File: src/rtl/svc_soc_run_monitor_pkg.sv
// rtl/svc_soc_run_monitor_pkg.sv - shared types for the SoC run-lifecycle monitor
package svc_soc_run_monitor_pkg;

    localparam int HALT_CODE_W = 32;

    typedef enum logic [1:0] {
        RESET = 2'd0,
        RUN   = 2'd1,
        END   = 2'd2
    } state_e;

    typedef enum logic [2:0] {
        CAUSE_NONE    = 3'd0,
        CAUSE_PASS    = 3'd1,
        CAUSE_FAIL    = 3'd2,
        CAUSE_TIMEOUT = 3'd3,
        CAUSE_STALL   = 3'd4
    } cause_e;

endpackage

File: src/rtl/svc_soc_run_monitor_hart.sv
// rtl/svc_soc_run_monitor_hart.sv - per-hart halt latch, exit-code register and retire gate
module svc_soc_run_monitor_hart
    import svc_soc_run_monitor_pkg::*;
(
    input  logic                   clk_i,
    input  logic                   rst_i,
    input  logic                   en_i,
    input  logic                   retire_i,
    input  logic                   halt_valid_i,
    input  logic [HALT_CODE_W-1:0] halt_code_i,
    output logic                   retire_o,
    output logic                   new_halt_o,
    output logic                   halted_o,
    output logic [HALT_CODE_W-1:0] code_o
);

    logic                   halted_q;
    logic                   halted_d;
    logic [HALT_CODE_W-1:0] code_q;
    logic [HALT_CODE_W-1:0] code_d;

    assign retire_o   = retire_i & ~halted_q;
    assign new_halt_o = halt_valid_i & ~halted_q;
    assign halted_o   = halted_q;
    // Effective exit code: the arriving one on the halting cycle, the latched one afterwards.
    assign code_o     = new_halt_o ? halt_code_i : code_q;

    always_comb begin
        halted_d = halted_q;
        code_d   = code_q;
        if (en_i && new_halt_o) begin
            halted_d = 1'b1;
            code_d   = halt_code_i;
        end
    end

    always_ff @(posedge clk_i) begin
        if (rst_i) begin
            halted_q <= 1'b0;
            code_q   <= '0;
        end else begin
            halted_q <= halted_d;
            code_q   <= code_d;
        end
    end

endmodule

File: src/rtl/svc_soc_run_monitor.sv
// rtl/svc_soc_run_monitor.sv - multi-hart run controller: SoC reset sequencing, counters, end-of-run detection
module svc_soc_run_monitor
    import svc_soc_run_monitor_pkg::*;
#(
    parameter int NUM_HARTS       = 1,
    parameter int RESET_CYCLES    = 16,
    parameter int WATCHDOG_CYCLES = 500_000,
    parameter int STALL_CYCLES    = 10_000,
    parameter int CNT_W           = 32
) (
    input  logic                               clk_i,
    input  logic                               rst_i,
    input  logic [NUM_HARTS-1:0]               retire_i,
    input  logic [NUM_HARTS-1:0]               halt_valid_i,
    input  logic [NUM_HARTS*HALT_CODE_W-1:0]   halt_code_i,
    output logic                               soc_rst_o,
    output logic                               running_o,
    output logic                               done_o,
    output logic                               pass_o,
    output logic                               timeout_o,
    output logic                               stall_o,
    output logic [((NUM_HARTS > 1) ? $clog2(NUM_HARTS) : 1)-1:0] fail_hart_o,
    output logic [HALT_CODE_W-1:0]             fail_code_o,
    output logic [CNT_W-1:0]                   cycles_o,
    output logic [CNT_W-1:0]                   retired_o,
    output logic [NUM_HARTS-1:0]               halted_o
);

    localparam int HW = (NUM_HARTS > 1) ? $clog2(NUM_HARTS) : 1;
    localparam int PW = $clog2(NUM_HARTS + 1);
    localparam int RW = $clog2(RESET_CYCLES + 1) + 1;
    localparam logic [CNT_W-1:0] WD_LAST = CNT_W'(WATCHDOG_CYCLES - 1);
    localparam logic [CNT_W-1:0] ST_LAST = CNT_W'(STALL_CYCLES - 1);

    state_e                 state_q;
    logic [RW-1:0]          rst_cnt_q;
    logic [CNT_W-1:0]       cycles_q;
    logic [CNT_W-1:0]       retired_q;
    logic [CNT_W-1:0]       stall_cnt_q;
    logic                   soc_rst_q;
    logic                   running_q;
    logic                   done_q;
    logic                   pass_q;
    logic                   timeout_q;
    logic                   stall_q;
    logic [HW-1:0]          fail_hart_q;
    logic [HALT_CODE_W-1:0] fail_code_q;

    logic [NUM_HARTS-1:0]   ret_w;
    logic [NUM_HARTS-1:0]   new_w;
    logic [NUM_HARTS-1:0]   halted_w;
    logic [HALT_CODE_W-1:0] code_w [NUM_HARTS];
    logic                   run_en;

    assign run_en = (state_q == RUN);

    for (genvar g = 0; g < NUM_HARTS; g++) begin : g_hart
        svc_soc_run_monitor_hart u_hart (
            .clk_i       (clk_i),
            .rst_i       (rst_i),
            .en_i        (run_en),
            .retire_i    (retire_i[g]),
            .halt_valid_i(halt_valid_i[g]),
            .halt_code_i (halt_code_i[g*HALT_CODE_W +: HALT_CODE_W]),
            .retire_o    (ret_w[g]),
            .new_halt_o  (new_w[g]),
            .halted_o    (halted_w[g]),
            .code_o      (code_w[g])
        );
    end

    logic [PW-1:0]          ret_cnt;
    logic                   fail_hit;
    logic [HW-1:0]          fail_idx;
    logic [HALT_CODE_W-1:0] fail_code;
    logic                   codes_zero;
    logic                   all_pass;
    logic [CNT_W:0]         retired_sum;
    logic [CNT_W-1:0]       cycles_d;
    logic [CNT_W-1:0]       retired_d;
    logic [CNT_W-1:0]       stall_cnt_d;
    cause_e                 cause;

    // Scan from the top index down so the lowest failing hart is the one left standing.
    always_comb begin
        ret_cnt    = '0;
        fail_hit   = 1'b0;
        fail_idx   = '0;
        fail_code  = '0;
        codes_zero = 1'b1;
        for (int i = NUM_HARTS - 1; i >= 0; i--) begin
            ret_cnt = ret_cnt + PW'(ret_w[i]);
            if ((halted_w[i] || new_w[i]) && (code_w[i] != '0)) begin
                codes_zero = 1'b0;
            end
            if (new_w[i] && (code_w[i] != '0)) begin
                fail_hit  = 1'b1;
                fail_idx  = HW'(i);
                fail_code = code_w[i];
            end
        end
        all_pass = (&(halted_w | new_w)) && codes_zero;

        cycles_d    = (&cycles_q) ? cycles_q : cycles_q + 1'b1;
        retired_sum = {1'b0, retired_q} + (CNT_W + 1)'(ret_cnt);
        retired_d   = retired_sum[CNT_W] ? '1 : retired_sum[CNT_W-1:0];
        if (ret_cnt != '0) begin
            stall_cnt_d = '0;
        end else begin
            stall_cnt_d = (&stall_cnt_q) ? stall_cnt_q : stall_cnt_q + 1'b1;
        end

        cause = CAUSE_NONE;
        if (fail_hit) begin
            cause = CAUSE_FAIL;
        end else if (all_pass) begin
            cause = CAUSE_PASS;
        end else if ((WATCHDOG_CYCLES != 0) && (cycles_q == WD_LAST)) begin
            cause = CAUSE_TIMEOUT;
        end else if ((STALL_CYCLES != 0) && (ret_cnt == '0) && (stall_cnt_q == ST_LAST)) begin
            cause = CAUSE_STALL;
        end
    end

    always_ff @(posedge clk_i) begin
        if (rst_i) begin
            state_q     <= RESET;
            rst_cnt_q   <= '0;
            cycles_q    <= '0;
            retired_q   <= '0;
            stall_cnt_q <= '0;
            soc_rst_q   <= 1'b1;
            running_q   <= 1'b0;
            done_q      <= 1'b0;
            pass_q      <= 1'b0;
            timeout_q   <= 1'b0;
            stall_q     <= 1'b0;
            fail_hart_q <= '0;
            fail_code_q <= '0;
        end else begin
            case (state_q)
                RESET: begin
                    if (rst_cnt_q == RW'(RESET_CYCLES)) begin
                        state_q   <= RUN;
                        soc_rst_q <= 1'b0;
                        running_q <= 1'b1;
                    end else begin
                        rst_cnt_q <= rst_cnt_q + 1'b1;
                    end
                end
                RUN: begin
                    cycles_q    <= cycles_d;
                    retired_q   <= retired_d;
                    stall_cnt_q <= stall_cnt_d;
                    if (cause != CAUSE_NONE) begin
                        state_q   <= END;
                        running_q <= 1'b0;
                        done_q    <= 1'b1;
                        pass_q    <= (cause == CAUSE_PASS);
                        timeout_q <= (cause == CAUSE_TIMEOUT);
                        stall_q   <= (cause == CAUSE_STALL);
                        if (cause == CAUSE_FAIL) begin
                            fail_hart_q <= fail_idx;
                            fail_code_q <= fail_code;
                        end
                    end
                end
                END: begin
                    state_q <= END;
                end
                default: begin
                    state_q <= RESET;
                end
            endcase
        end
    end

    assign soc_rst_o   = soc_rst_q;
    assign running_o   = running_q;
    assign done_o      = done_q;
    assign pass_o      = pass_q;
    assign timeout_o   = timeout_q;
    assign stall_o     = stall_q;
    assign fail_hart_o = fail_hart_q;
    assign fail_code_o = fail_code_q;
    assign cycles_o    = cycles_q;
    assign retired_o   = retired_q;
    assign halted_o    = halted_w;

endmodule
File: config.mk
export PLATFORM = ihp-sg13g2
export DESIGN_NAME = svc_soc_run_monitor
export DESIGN_NICKNAME = d
export VERILOG_FILES = /design/src/rtl/svc_soc_run_monitor_pkg.sv /design/src/rtl/svc_soc_run_monitor_hart.sv /design/src/rtl/svc_soc_run_monitor.sv
export SDC_FILE = /design/constraint.sdc
export NUM_CORES = 1
export LEC_CHECK = 0
export BUFFER_PORTS_ARGS = -buffer_cell sg13g2_buf_2
export CORE_ASPECT_RATIO = 1.5
export CORE_MARGIN = 17
export CORE_UTILIZATION = 40
export CTS_CLUSTER_SIZE = 6
export DETAILED_ROUTE_END_ITERATION = 10
export GPL_ROUTABILITY_DRIVEN = 0
export SETUP_SLACK_MARGIN = 0.2
export SLEW_MARGIN = 20
export SYNTH_ARGS = -nofsm -noshare
export SYNTH_HDL_FRONTEND = slang
export SYNTH_SLANG_ARGS = --single-unit
File: constraint.sdc
create_clock -name clk_i -period 1.4 [get_ports clk_i]
set_input_delay 0.07 -clock clk_i [delete_from_list [all_inputs] [get_ports clk_i]]
set_output_delay 0.07 -clock clk_i [all_outputs]
set_load 0.02 [all_outputs]
==> metrics, run 1 <==
status complete, but fails checks; failing checks max-fanout violations; Clock Path Buffers 3; most frequent cells in the layout buf_2 (185), tiehi (175), buf_1 (155), dfrbpq_1 (151), a21oi_1 (108); Critical Path AT ~1700 ps; hpwl dp between 20000 and 30000 um; Setup Skew 8.06 ps; wire per inst about 24 um; die area between 0.05 and 0.06 mm^2; Yosys reg bits 175; Metal4 usage 0.00191; RSZ-0062 raised after global routing yes; vias in the first global route 8628; Pleak 1170 nW; clk slew on worst S/H paths 30 ps; Fmax 0.720 GHz; Final period util 0.991; DP Worst Slack -51.1 ps; GRT Max-Usage Layer Metal2; Tapcell Cnt 0; synthesized area per cell 16.3 um^2; DRC Markers 0; core region area 0.0396 mm^2; Yosys Warn Count 1; Critical Path RT 1660 ps; crit start category flop; CP Class reg -> reg; Row Count 64; max-fanout violation count 1; clock sinks roughly 180; total global routing overflow 0; final wirelength 36700 um; CTS tree built; Max-cap violations 0; Worst Setup Slack, final about 12 ps; fin nets 1583; share of cells above drive strength 1 0.270; Placed Cells 1399; Syn Inst Count 995; total track usage 0.0875; Final Hold Vio Count 0; Max VDD drop 21.0 mV; post-route setup TNS 0 ps; clk root buf buf_8; post-synthesis sequential area ratio 0.529; via count around 8600; Hold Slack roughly 38 ps; first-pass GRT wire length 56900 um; largest net degree at the start of global routing 17; post-detailed-route count of antenna-violating nets 0; area grow syn2layout 42.4%; Worst Path Max Fanout 8; grt Metal2 use 0.244; Initial Util 0.409; TritonCTS Buffers 49; most common cell after layout, fill and taps aside buf_2; Port Buffer Count 138; Crit. End Element flop; Layout Cells excl Fill 1561; min Tclk post-route 1390 ps; Slew Limit Fails 0; Hold Path Class in -> reg; n_diodes 0; Slew headroom 0.899; Metal3 Usage GRT 0.118; Post-synth top flop dfrbpq_1; pwr dens about 530 mW/mm^2; post-DR vias/cell around 5.5; width of the die about 200 um; post-synth cell types 36; Worst Tran Pin Value 252 ps; DR iter-0 viols 618; die height 280 um; htree depth 5; Boundary Pins 140; DRT Pass-1 Iters 4; antenna violations before repair 0; Syn Std Cell Area 0.0162 mm^2; final setup violating endpoints 0; Clock Latency Late Sink 380 ps
## cell type report
cell class	instances	area (um^2)
fill	2145	16500
multi-input combinational	711	7360
sequential	175	8620
tie	176	1280
timing repair buffer	405	4050
inverter	29	158
clock inverter	15	81.6
clock buffer	50	1510
## final timing paths
path              depth (start not counted)             from               to  slack (ps)
setup / recovery                          9  stall_cnt_q[10]  stall_cnt_q[16]          10
hold / removal                            3            rst_i   stall_cnt_q[2]          40
setup reg to reg                          9  stall_cnt_q[10]  stall_cnt_q[16]          10
hold reg to reg                           2           done_o           done_o         290
## worst max-delay path, cell delays in order, from the launching register on
cell and delay, ps:
dfrbpq_1 190, and4_1 180, nand4_1 150, buf_1 110, buf_2 90, nor4_2 170
nor2_2 130, buf_8 110, nand3_1 70, o21ai_1 70
## repair_timing
item                                    in CTS  in global routing
gates cloned                                 0                  0
pin swaps                                   51                 57
gates resized for setup                     65                112
hold endpoints to repair                    64                  0
setup buffers                               43                 22
hold buffers                                32                  0
endpoints found under the setup margin     151                160
## synth_stat cells (2+ instances only)
cell type,instances,area share
nor3_2,3,0.0030
nor3_1,30,0.017
or4_1,5,0.0045
dfrbpq_1,175,0.53
or3_1,2,0.0016
xnor2_1,25,0.022
o21ai_1,51,0.029
nand3_1,34,0.019
nand3b_1,9,0.0071
buf_8,6,0.0087
xor2_1,24,0.022
nor2b_1,21,0.012
nor2_1,78,0.035
nor4_2,2,0.0027
nor4_1,34,0.023
nand4_1,43,0.029
buf_4,2,0.0018
and3_1,8,0.0063
a221oi_1,6,0.0054
buf_1,57,0.026
and4_1,12,0.011
nand2_1,136,0.061
buf_2,13,0.0073
nand2b_1,7,0.0039
and2_1,20,0.011
nand2_2,2,0.0013
a21o_1,5,0.0039
inv_1,29,0.0097
a21oi_1,142,0.080
or2_1,8,0.0045
## metal layers
layer | routed length [um] | vias up
Metal1 | - | 4544
Metal2 | 21400 | 3811
Metal3 | 13900 | 202
Metal4 | 1410 | 2
Metal5 | 1 | -
## cells by family (layout without fill, tap and decap cells)
| group | after synthesis | after routing | synth area share |
|---|---|---|---|
| buffers and inverters | 107 | 499 | 0.0531 |
| AOI/OAI and AO/OA | 205 | 205 | 0.118 |
| xor gates and xnor gates | 49 | 49 | 0.0439 |
| other | 2 | 176 | 0.000896 |
| DFF | 175 | 175 | 0.529 |
| and+or+nand+nor | 457 | 457 | 0.254 |
## per-stage QoR
stage	utilization	instance area, um^2	power [W]
after floorplan	-	17700	0.00696
after global placement	0.496	19600	0.00704
after detailed placement	0.496	19600	0.00704
after CTS	0.565	22400	0.0122
after global routing	0.582	23100	0.0125
final	0.582	23100	0.0121
## where the power goes
part	switching (W)	internal (W)
combinational	0.000174	0.000106
clock	0.00165	0.00343
sequential	0.00000478	0.00678
## sequential cells by signal, summed over array words and instances, names as in the netlist, 2 cells and up
| signal | flops |
|---|---|
| cycles_o | 32 |
| fail_code_o | 32 |
| g_hart.u_hart.code_q | 32 |
| retired_o | 32 |
| stall_cnt_q | 32 |
| rst_cnt_q | 6 |
| state_q | 2 |
Power figures use the tool's default switching activity.
==> inputs of run 2 (changes only) <==
- CAP_MARGIN: unset -> 20
- CORE_UTILIZATION: 40 -> 50
- PLACE_DENSITY: unset -> 0.76
==> run 2 against run 1 <==
The run ends with max-fanout violations, negative setup slack unresolved. Core utilization is 15 points higher. Total power is 0.31% higher. Sequential power is essentially flat. Sequential share of layout area about the same. Register-to-register slack got worse by 70 ps. Fmax fell by 4.6%. Via count rose by 7.3%. Largest cell class unchanged.
==> metrics, run 2 (synthesis results as in run 1) <==
Slowest-stage cell, CP or4_1; Slew Limit Fails 0; Register-to-Register Path Depth 8; Slew headroom 0.873; pwr dens 529 mW/mm^2; Placed Cells around 1400; setup slack, reg-to-reg -60 ps; DRC Markers 0; Critical R2R Launch stall_cnt_q[2]; switching power 0.00187 W; CP Buf/Inv Count 2; post-detailed-route count of antenna-violating nets 0; core region area 0.0315 mm^2; final wirelength 39900 um; DP Worst Slack -53.0 ps; width of the die 181 um; most common cell after layout, fill and taps aside tiehi; part of the power in combinational logic 0.024; Initial Util 0.513; DR iter-0 viols about 760; clk slew on worst S/H paths 30 ps; CP Class reg -> reg; Crit path depth 8; crit start category flop; Fillers 1260; DRT Pass-1 Iters 6; Clk network pwr share 0.419; Boundary Pins 140; min Tclk post-route 1460 ps; Hold Slack 135 ps; Worst Tran Pin Value roughly 320 ps; clk root buf buf_8; CP cell instances and4_1, nand4_1, or4_1, o21ai_1, buf_8, buf_8, o21ai_1, a21oi_1; total global routing overflow 0; switch share 0.154; post-DR vias/cell 5.90; die height 254 um; total track usage 0.107; final setup violating endpoints 27; largest net degree at the start of global routing 17; vias in the first global route 8876; die area 0.0460 mm^2; Tapcell Cnt 0; Crit. End Element flop; Row Count 57; Top delay family on crit path simple AND/OR/NAND/NOR gates; htree depth 5; fin area 0.0230 mm^2; Port Buffer Count 138; Worst Path Max Fanout 8; Critical Path AT ~1700 ps; Fmax ~0.69 GHz; Setup Skew about 9.0 ps; Layout Cells excl Fill 1558; status complete, but fails checks; first-pass GRT wire length 58300 um; clock sinks 175; Final period util 1.04; Final Hold Vio Count 0; RSZ-0062 raised after global routing yes; slowest cell delay on critical path 270 ps; hpwl dp around 26000 um; Worst R2R End stall_cnt_q[20]; fin nets 1581; TritonCTS Buffers 49; share of cells above drive strength 1 0.255; Placed Instance Area 0.0194 mm^2; Critical path destination stall_cnt_q[20]; Clock Path Buffers 3; wire per inst 25.6 um; most frequent cells in the layout tiehi (175), buf_2 (171), buf_1 (168), dfrbpq_1 (152), nand2_1 (114); via count slightly above 9000; Worst Setup SP stall_cnt_q[2]; CTS tree built; antenna violations before repair 0; Hold Path Class in -> reg; sequential share of power 0.557; Clock Latency Late Sink 370 ps; Max-cap violations 0; Internal a little over 0.01 W; n_diodes 0; Max VDD drop 7.84 mV; Critical Path RT roughly 1600 ps; area taken by flip-flops and latches 0.00861 mm^2; Pleak 720 nW; max-fanout violation count 1; Worst Setup Slack, final -55.3 ps; area grow syn2layout 42.2%; failing checks max-fanout violations, negative setup slack; area of the multi-input gates 0.00732 mm^2
==> run 2: through the flow <==
step           setup TNS [ps]   util  power [W]
6_report                 -754  0.730     0.0122
5_1_grt                 -4290  0.730     0.0124
4_1_cts                  -247  0.705     0.0121
3_5_place_dp             -510  0.617    0.00704
3_3_place_gp             -198  0.617    0.00704
2_1_floorplan           -2010      -    0.00696
==> run 2: worst register-to-register path, stage by stage (launching register included) <==
cell      delay (ps)
dfrbpq_1         190
and4_1           170
nand4_1          190
or4_1            270
o21ai_1          150
buf_8            140
buf_8             80
o21ai_1           60
a21oi_1           70
==> run 2: worst min path at each step <==
stage | from | endpoint | slack [ps] | cells past startpoint
after floorplan | halt_code_i[12] | g_hart[0].u_hart.code_q[12] | 190 | 2
after CTS | retire_i | stall_cnt_q[27] | 120 | 5
after global routing | halt_code_i[22] | fail_code_o[22] | 140 | 4
after detailed placement | halt_code_i[14] | g_hart[0].u_hart.code_q[14] | 270 | 3
final | retire_i | stall_cnt_q[27] | 140 | 5
after global placement | halt_code_i[14] | fail_code_o[14] | 270 | 3
==> run 2: layer usage <==
layer,routed length [um],part of all wire,track usage,up-vias
Metal4,2870,0.072,0.00605,3
Metal1,-,-,-,4536
Metal2,22300,0.56,0.296,4216
Metal5,30,0.00075,0,-
Metal3,14700,0.37,0.145,432
==> run 2: power groups by stage <==
stage               clock network [W]  registers [W]  logic, W
CTS                           0.00510        0.00678  0.000258
finish                        0.00511        0.00678  0.000293
detailed placement                  0        0.00684  0.000201
floorplan                           0        0.00684  0.000123
global placement                    0        0.00684  0.000200
global route                  0.00534        0.00678  0.000322
==> run 2: area by class of cell <==
type                       instances  share of cell area
clock inverter                    15             0.00354
multi-input combinational        711               0.318
tie                              176              0.0555
inverter                          29             0.00685
sequential                       175               0.374
clock buffer                      49              0.0653
timing repair buffer             403               0.177
==> run 2: what timing repair did <==
item,in CTS,in global routing
resized for setup,69,102
setup endpoints to repair,159,164
pin swaps,66,58
hold buffers,33,0
endpoints found under the hold margin,66,0
setup buffers,39,36
==> inputs of run 3 (changes only) <==
- CORE_ASPECT_RATIO: 1.5 -> 0.6
==> run 3 against run 2 <==
The run still ends with max-fanout violations, negative setup slack unresolved. Sequential cell count stayed put. Non-clock buffer count is 26 higher. Cell area is 0.46% higher. First-iteration DRC count is 41% lower. Sequential power hardly changed. Clock-buffer cell count stayed put.
==> metrics, run 3 (synthesis results as in run 1) <==
min Tclk post-route 1500 ps; most common cell after layout, fill and taps aside buf_2; vias in the first global route 9010; Critical Path AT between 1500 and 2000 ps; total global routing overflow 0; die area 0.0462 mm^2; Hold Path Class in -> reg; CTS tree built; final wirelength 39100 um; RSZ-0062 raised after global routing yes; area grow syn2layout 42.9%; failing checks max-fanout violations, negative setup slack; final design utilization 0.733; antenna violations before repair 0; Worst Tran Pin Value around 310 ps; clock sinks 175; Row Count 36; Initial Util 0.513; clk slew on worst S/H paths 30 ps; status complete, but fails checks; DR iter-0 viols 442; slowest cell delay on critical path 280 ps; Port Buffer Count approximately 140; post-DR vias/cell 5.65; Worst Path Max Fanout 8; DRT Pass-1 Iters 5; Clock Path Buffers 3; most frequent cells in the layout buf_2 (190), tiehi (175), buf_1 (173), dfrbpq_1 (156), nand2_1 (118); Max VDD drop 14.7 mV; fin nets 1607; largest net degree at the start of global routing 17; clk root buf buf_8; wire per inst about 25 um; htree depth 5; Critical Path RT 1650 ps; post-detailed-route count of antenna-violating nets 0; Crit. End Element flop; share of cells above drive strength 1 0.254; final setup violating endpoints 32; via count 8948; TritonCTS Buffers 49; wire length on Metal3 17600 um; crit start category flop; Slowest-stage cell, CP or4_1; post-route setup TNS -1720 ps; CP Class reg -> reg; Slew headroom 0.877; DRC Markers 0; Final period util 1.07; core region area 0.0315 mm^2; Fmax around 0.67 GHz; wl on Metal2 20000 um; first-pass GRT wire length between 50000 and 60000 um; Worst Setup Slack, final -95.5 ps; Pleak 693 nW; most used cell, CP o21ai_1; Max-cap violations 0; Hold Slack 130 ps; CP cell instances and4_1, nand4_1, or4_1, o21ai_1, buf_4, buf_8, o21ai_1, a21oi_1; fin area 0.0231 mm^2; die height 173 um; Clock Latency Late Sink around 380 ps; pwr dens 526 mW/mm^2; Final Hold Vio Count 0; n_diodes 0; max-fanout violation count 1; total track usage 0.106; Tapcell Cnt 0; hpwl dp 27300 um; Placed Instance Area 0.0196 mm^2; Metal4 wire length approximately 1500 um; Slew Limit Fails 0; Setup Skew 10.5 ps; Boundary Pins 140; width of the die between 200 and 300 um
## run 3: cell types whose count changed in the layout (fill, tap and decap cells not counted), sizes merged
cell,before,now
buf,419,445
dlygate4sd2,6,0
dlygate4sd3,27,33
## run 3: area by class of cell
cell class	instances	area, um^2
clock buffer	49	1500
clock inverter	15	81.6
fill	1379	8410
inverter	29	160
multi-input combinational	711	7240
sequential	175	8610
tie	176	1280
timing repair buffer	429	4270
## run 3: worst paths after layout
path                    from                        end  slack (ps)  cells after the start
max          stall_cnt_q[10]            stall_cnt_q[13]        -100                      8
max reg2reg  stall_cnt_q[10]            stall_cnt_q[13]        -100                      8
min             halt_valid_i  g_hart[0].u_hart.halted_o         130                      5
min reg2reg  fail_code_o[21]            fail_code_o[21]         290                      2
## run 3: worst max-delay path, delay by kind of cell, from the launching register on
family | cells | cell delay, ps
AOI/OAI and AO/OA | 3 | 310
buffers and inverters | 2 | 250
DFF | 1 | 180
and+or+nand+nor | 3 | 620
## run 3: repair_timing
item | 4_1_cts | 5_1_grt
resized for setup | 74 | 80
hold endpoints to repair | 67 | 0
pin swaps | 63 | 71
setup buffers | 54 | 34
hold buffers | 33 | 0
setup endpoints to repair | 157 | 162
## run 3: routing by layer
metal | GRT usage | share of wire | vias up
Metal1 | - | - | 4584
Metal2 | 0.247 | 0.51 | 4084
Metal4 | 0.00312 | 0.040 | 2
Metal5 | 0 | 0.00028 | -
Metal3 | 0.182 | 0.45 | 278
## run 3: where the power goes
group	internal [W]	total, W	switching [W]
sequential	0.00678	0.00678	0.00000538
clock	0.00342	0.00510	0.00168
combinational	0.000112	0.000288	0.000176
## run 3: through the flow
stage | std cells | setup slack, ps | total power (W)
2_1_floorplan | 1169 | -97.9 | 0.00696
6_report | 1584 | -95.5 | 0.0122
5_1_grt | 1584 | -175 | 0.0125
4_1_cts | 1550 | -5.51 | 0.0122
3_5_place_dp | 1399 | -89.4 | 0.00704
3_3_place_gp | 1399 | -68.4 | 0.00704
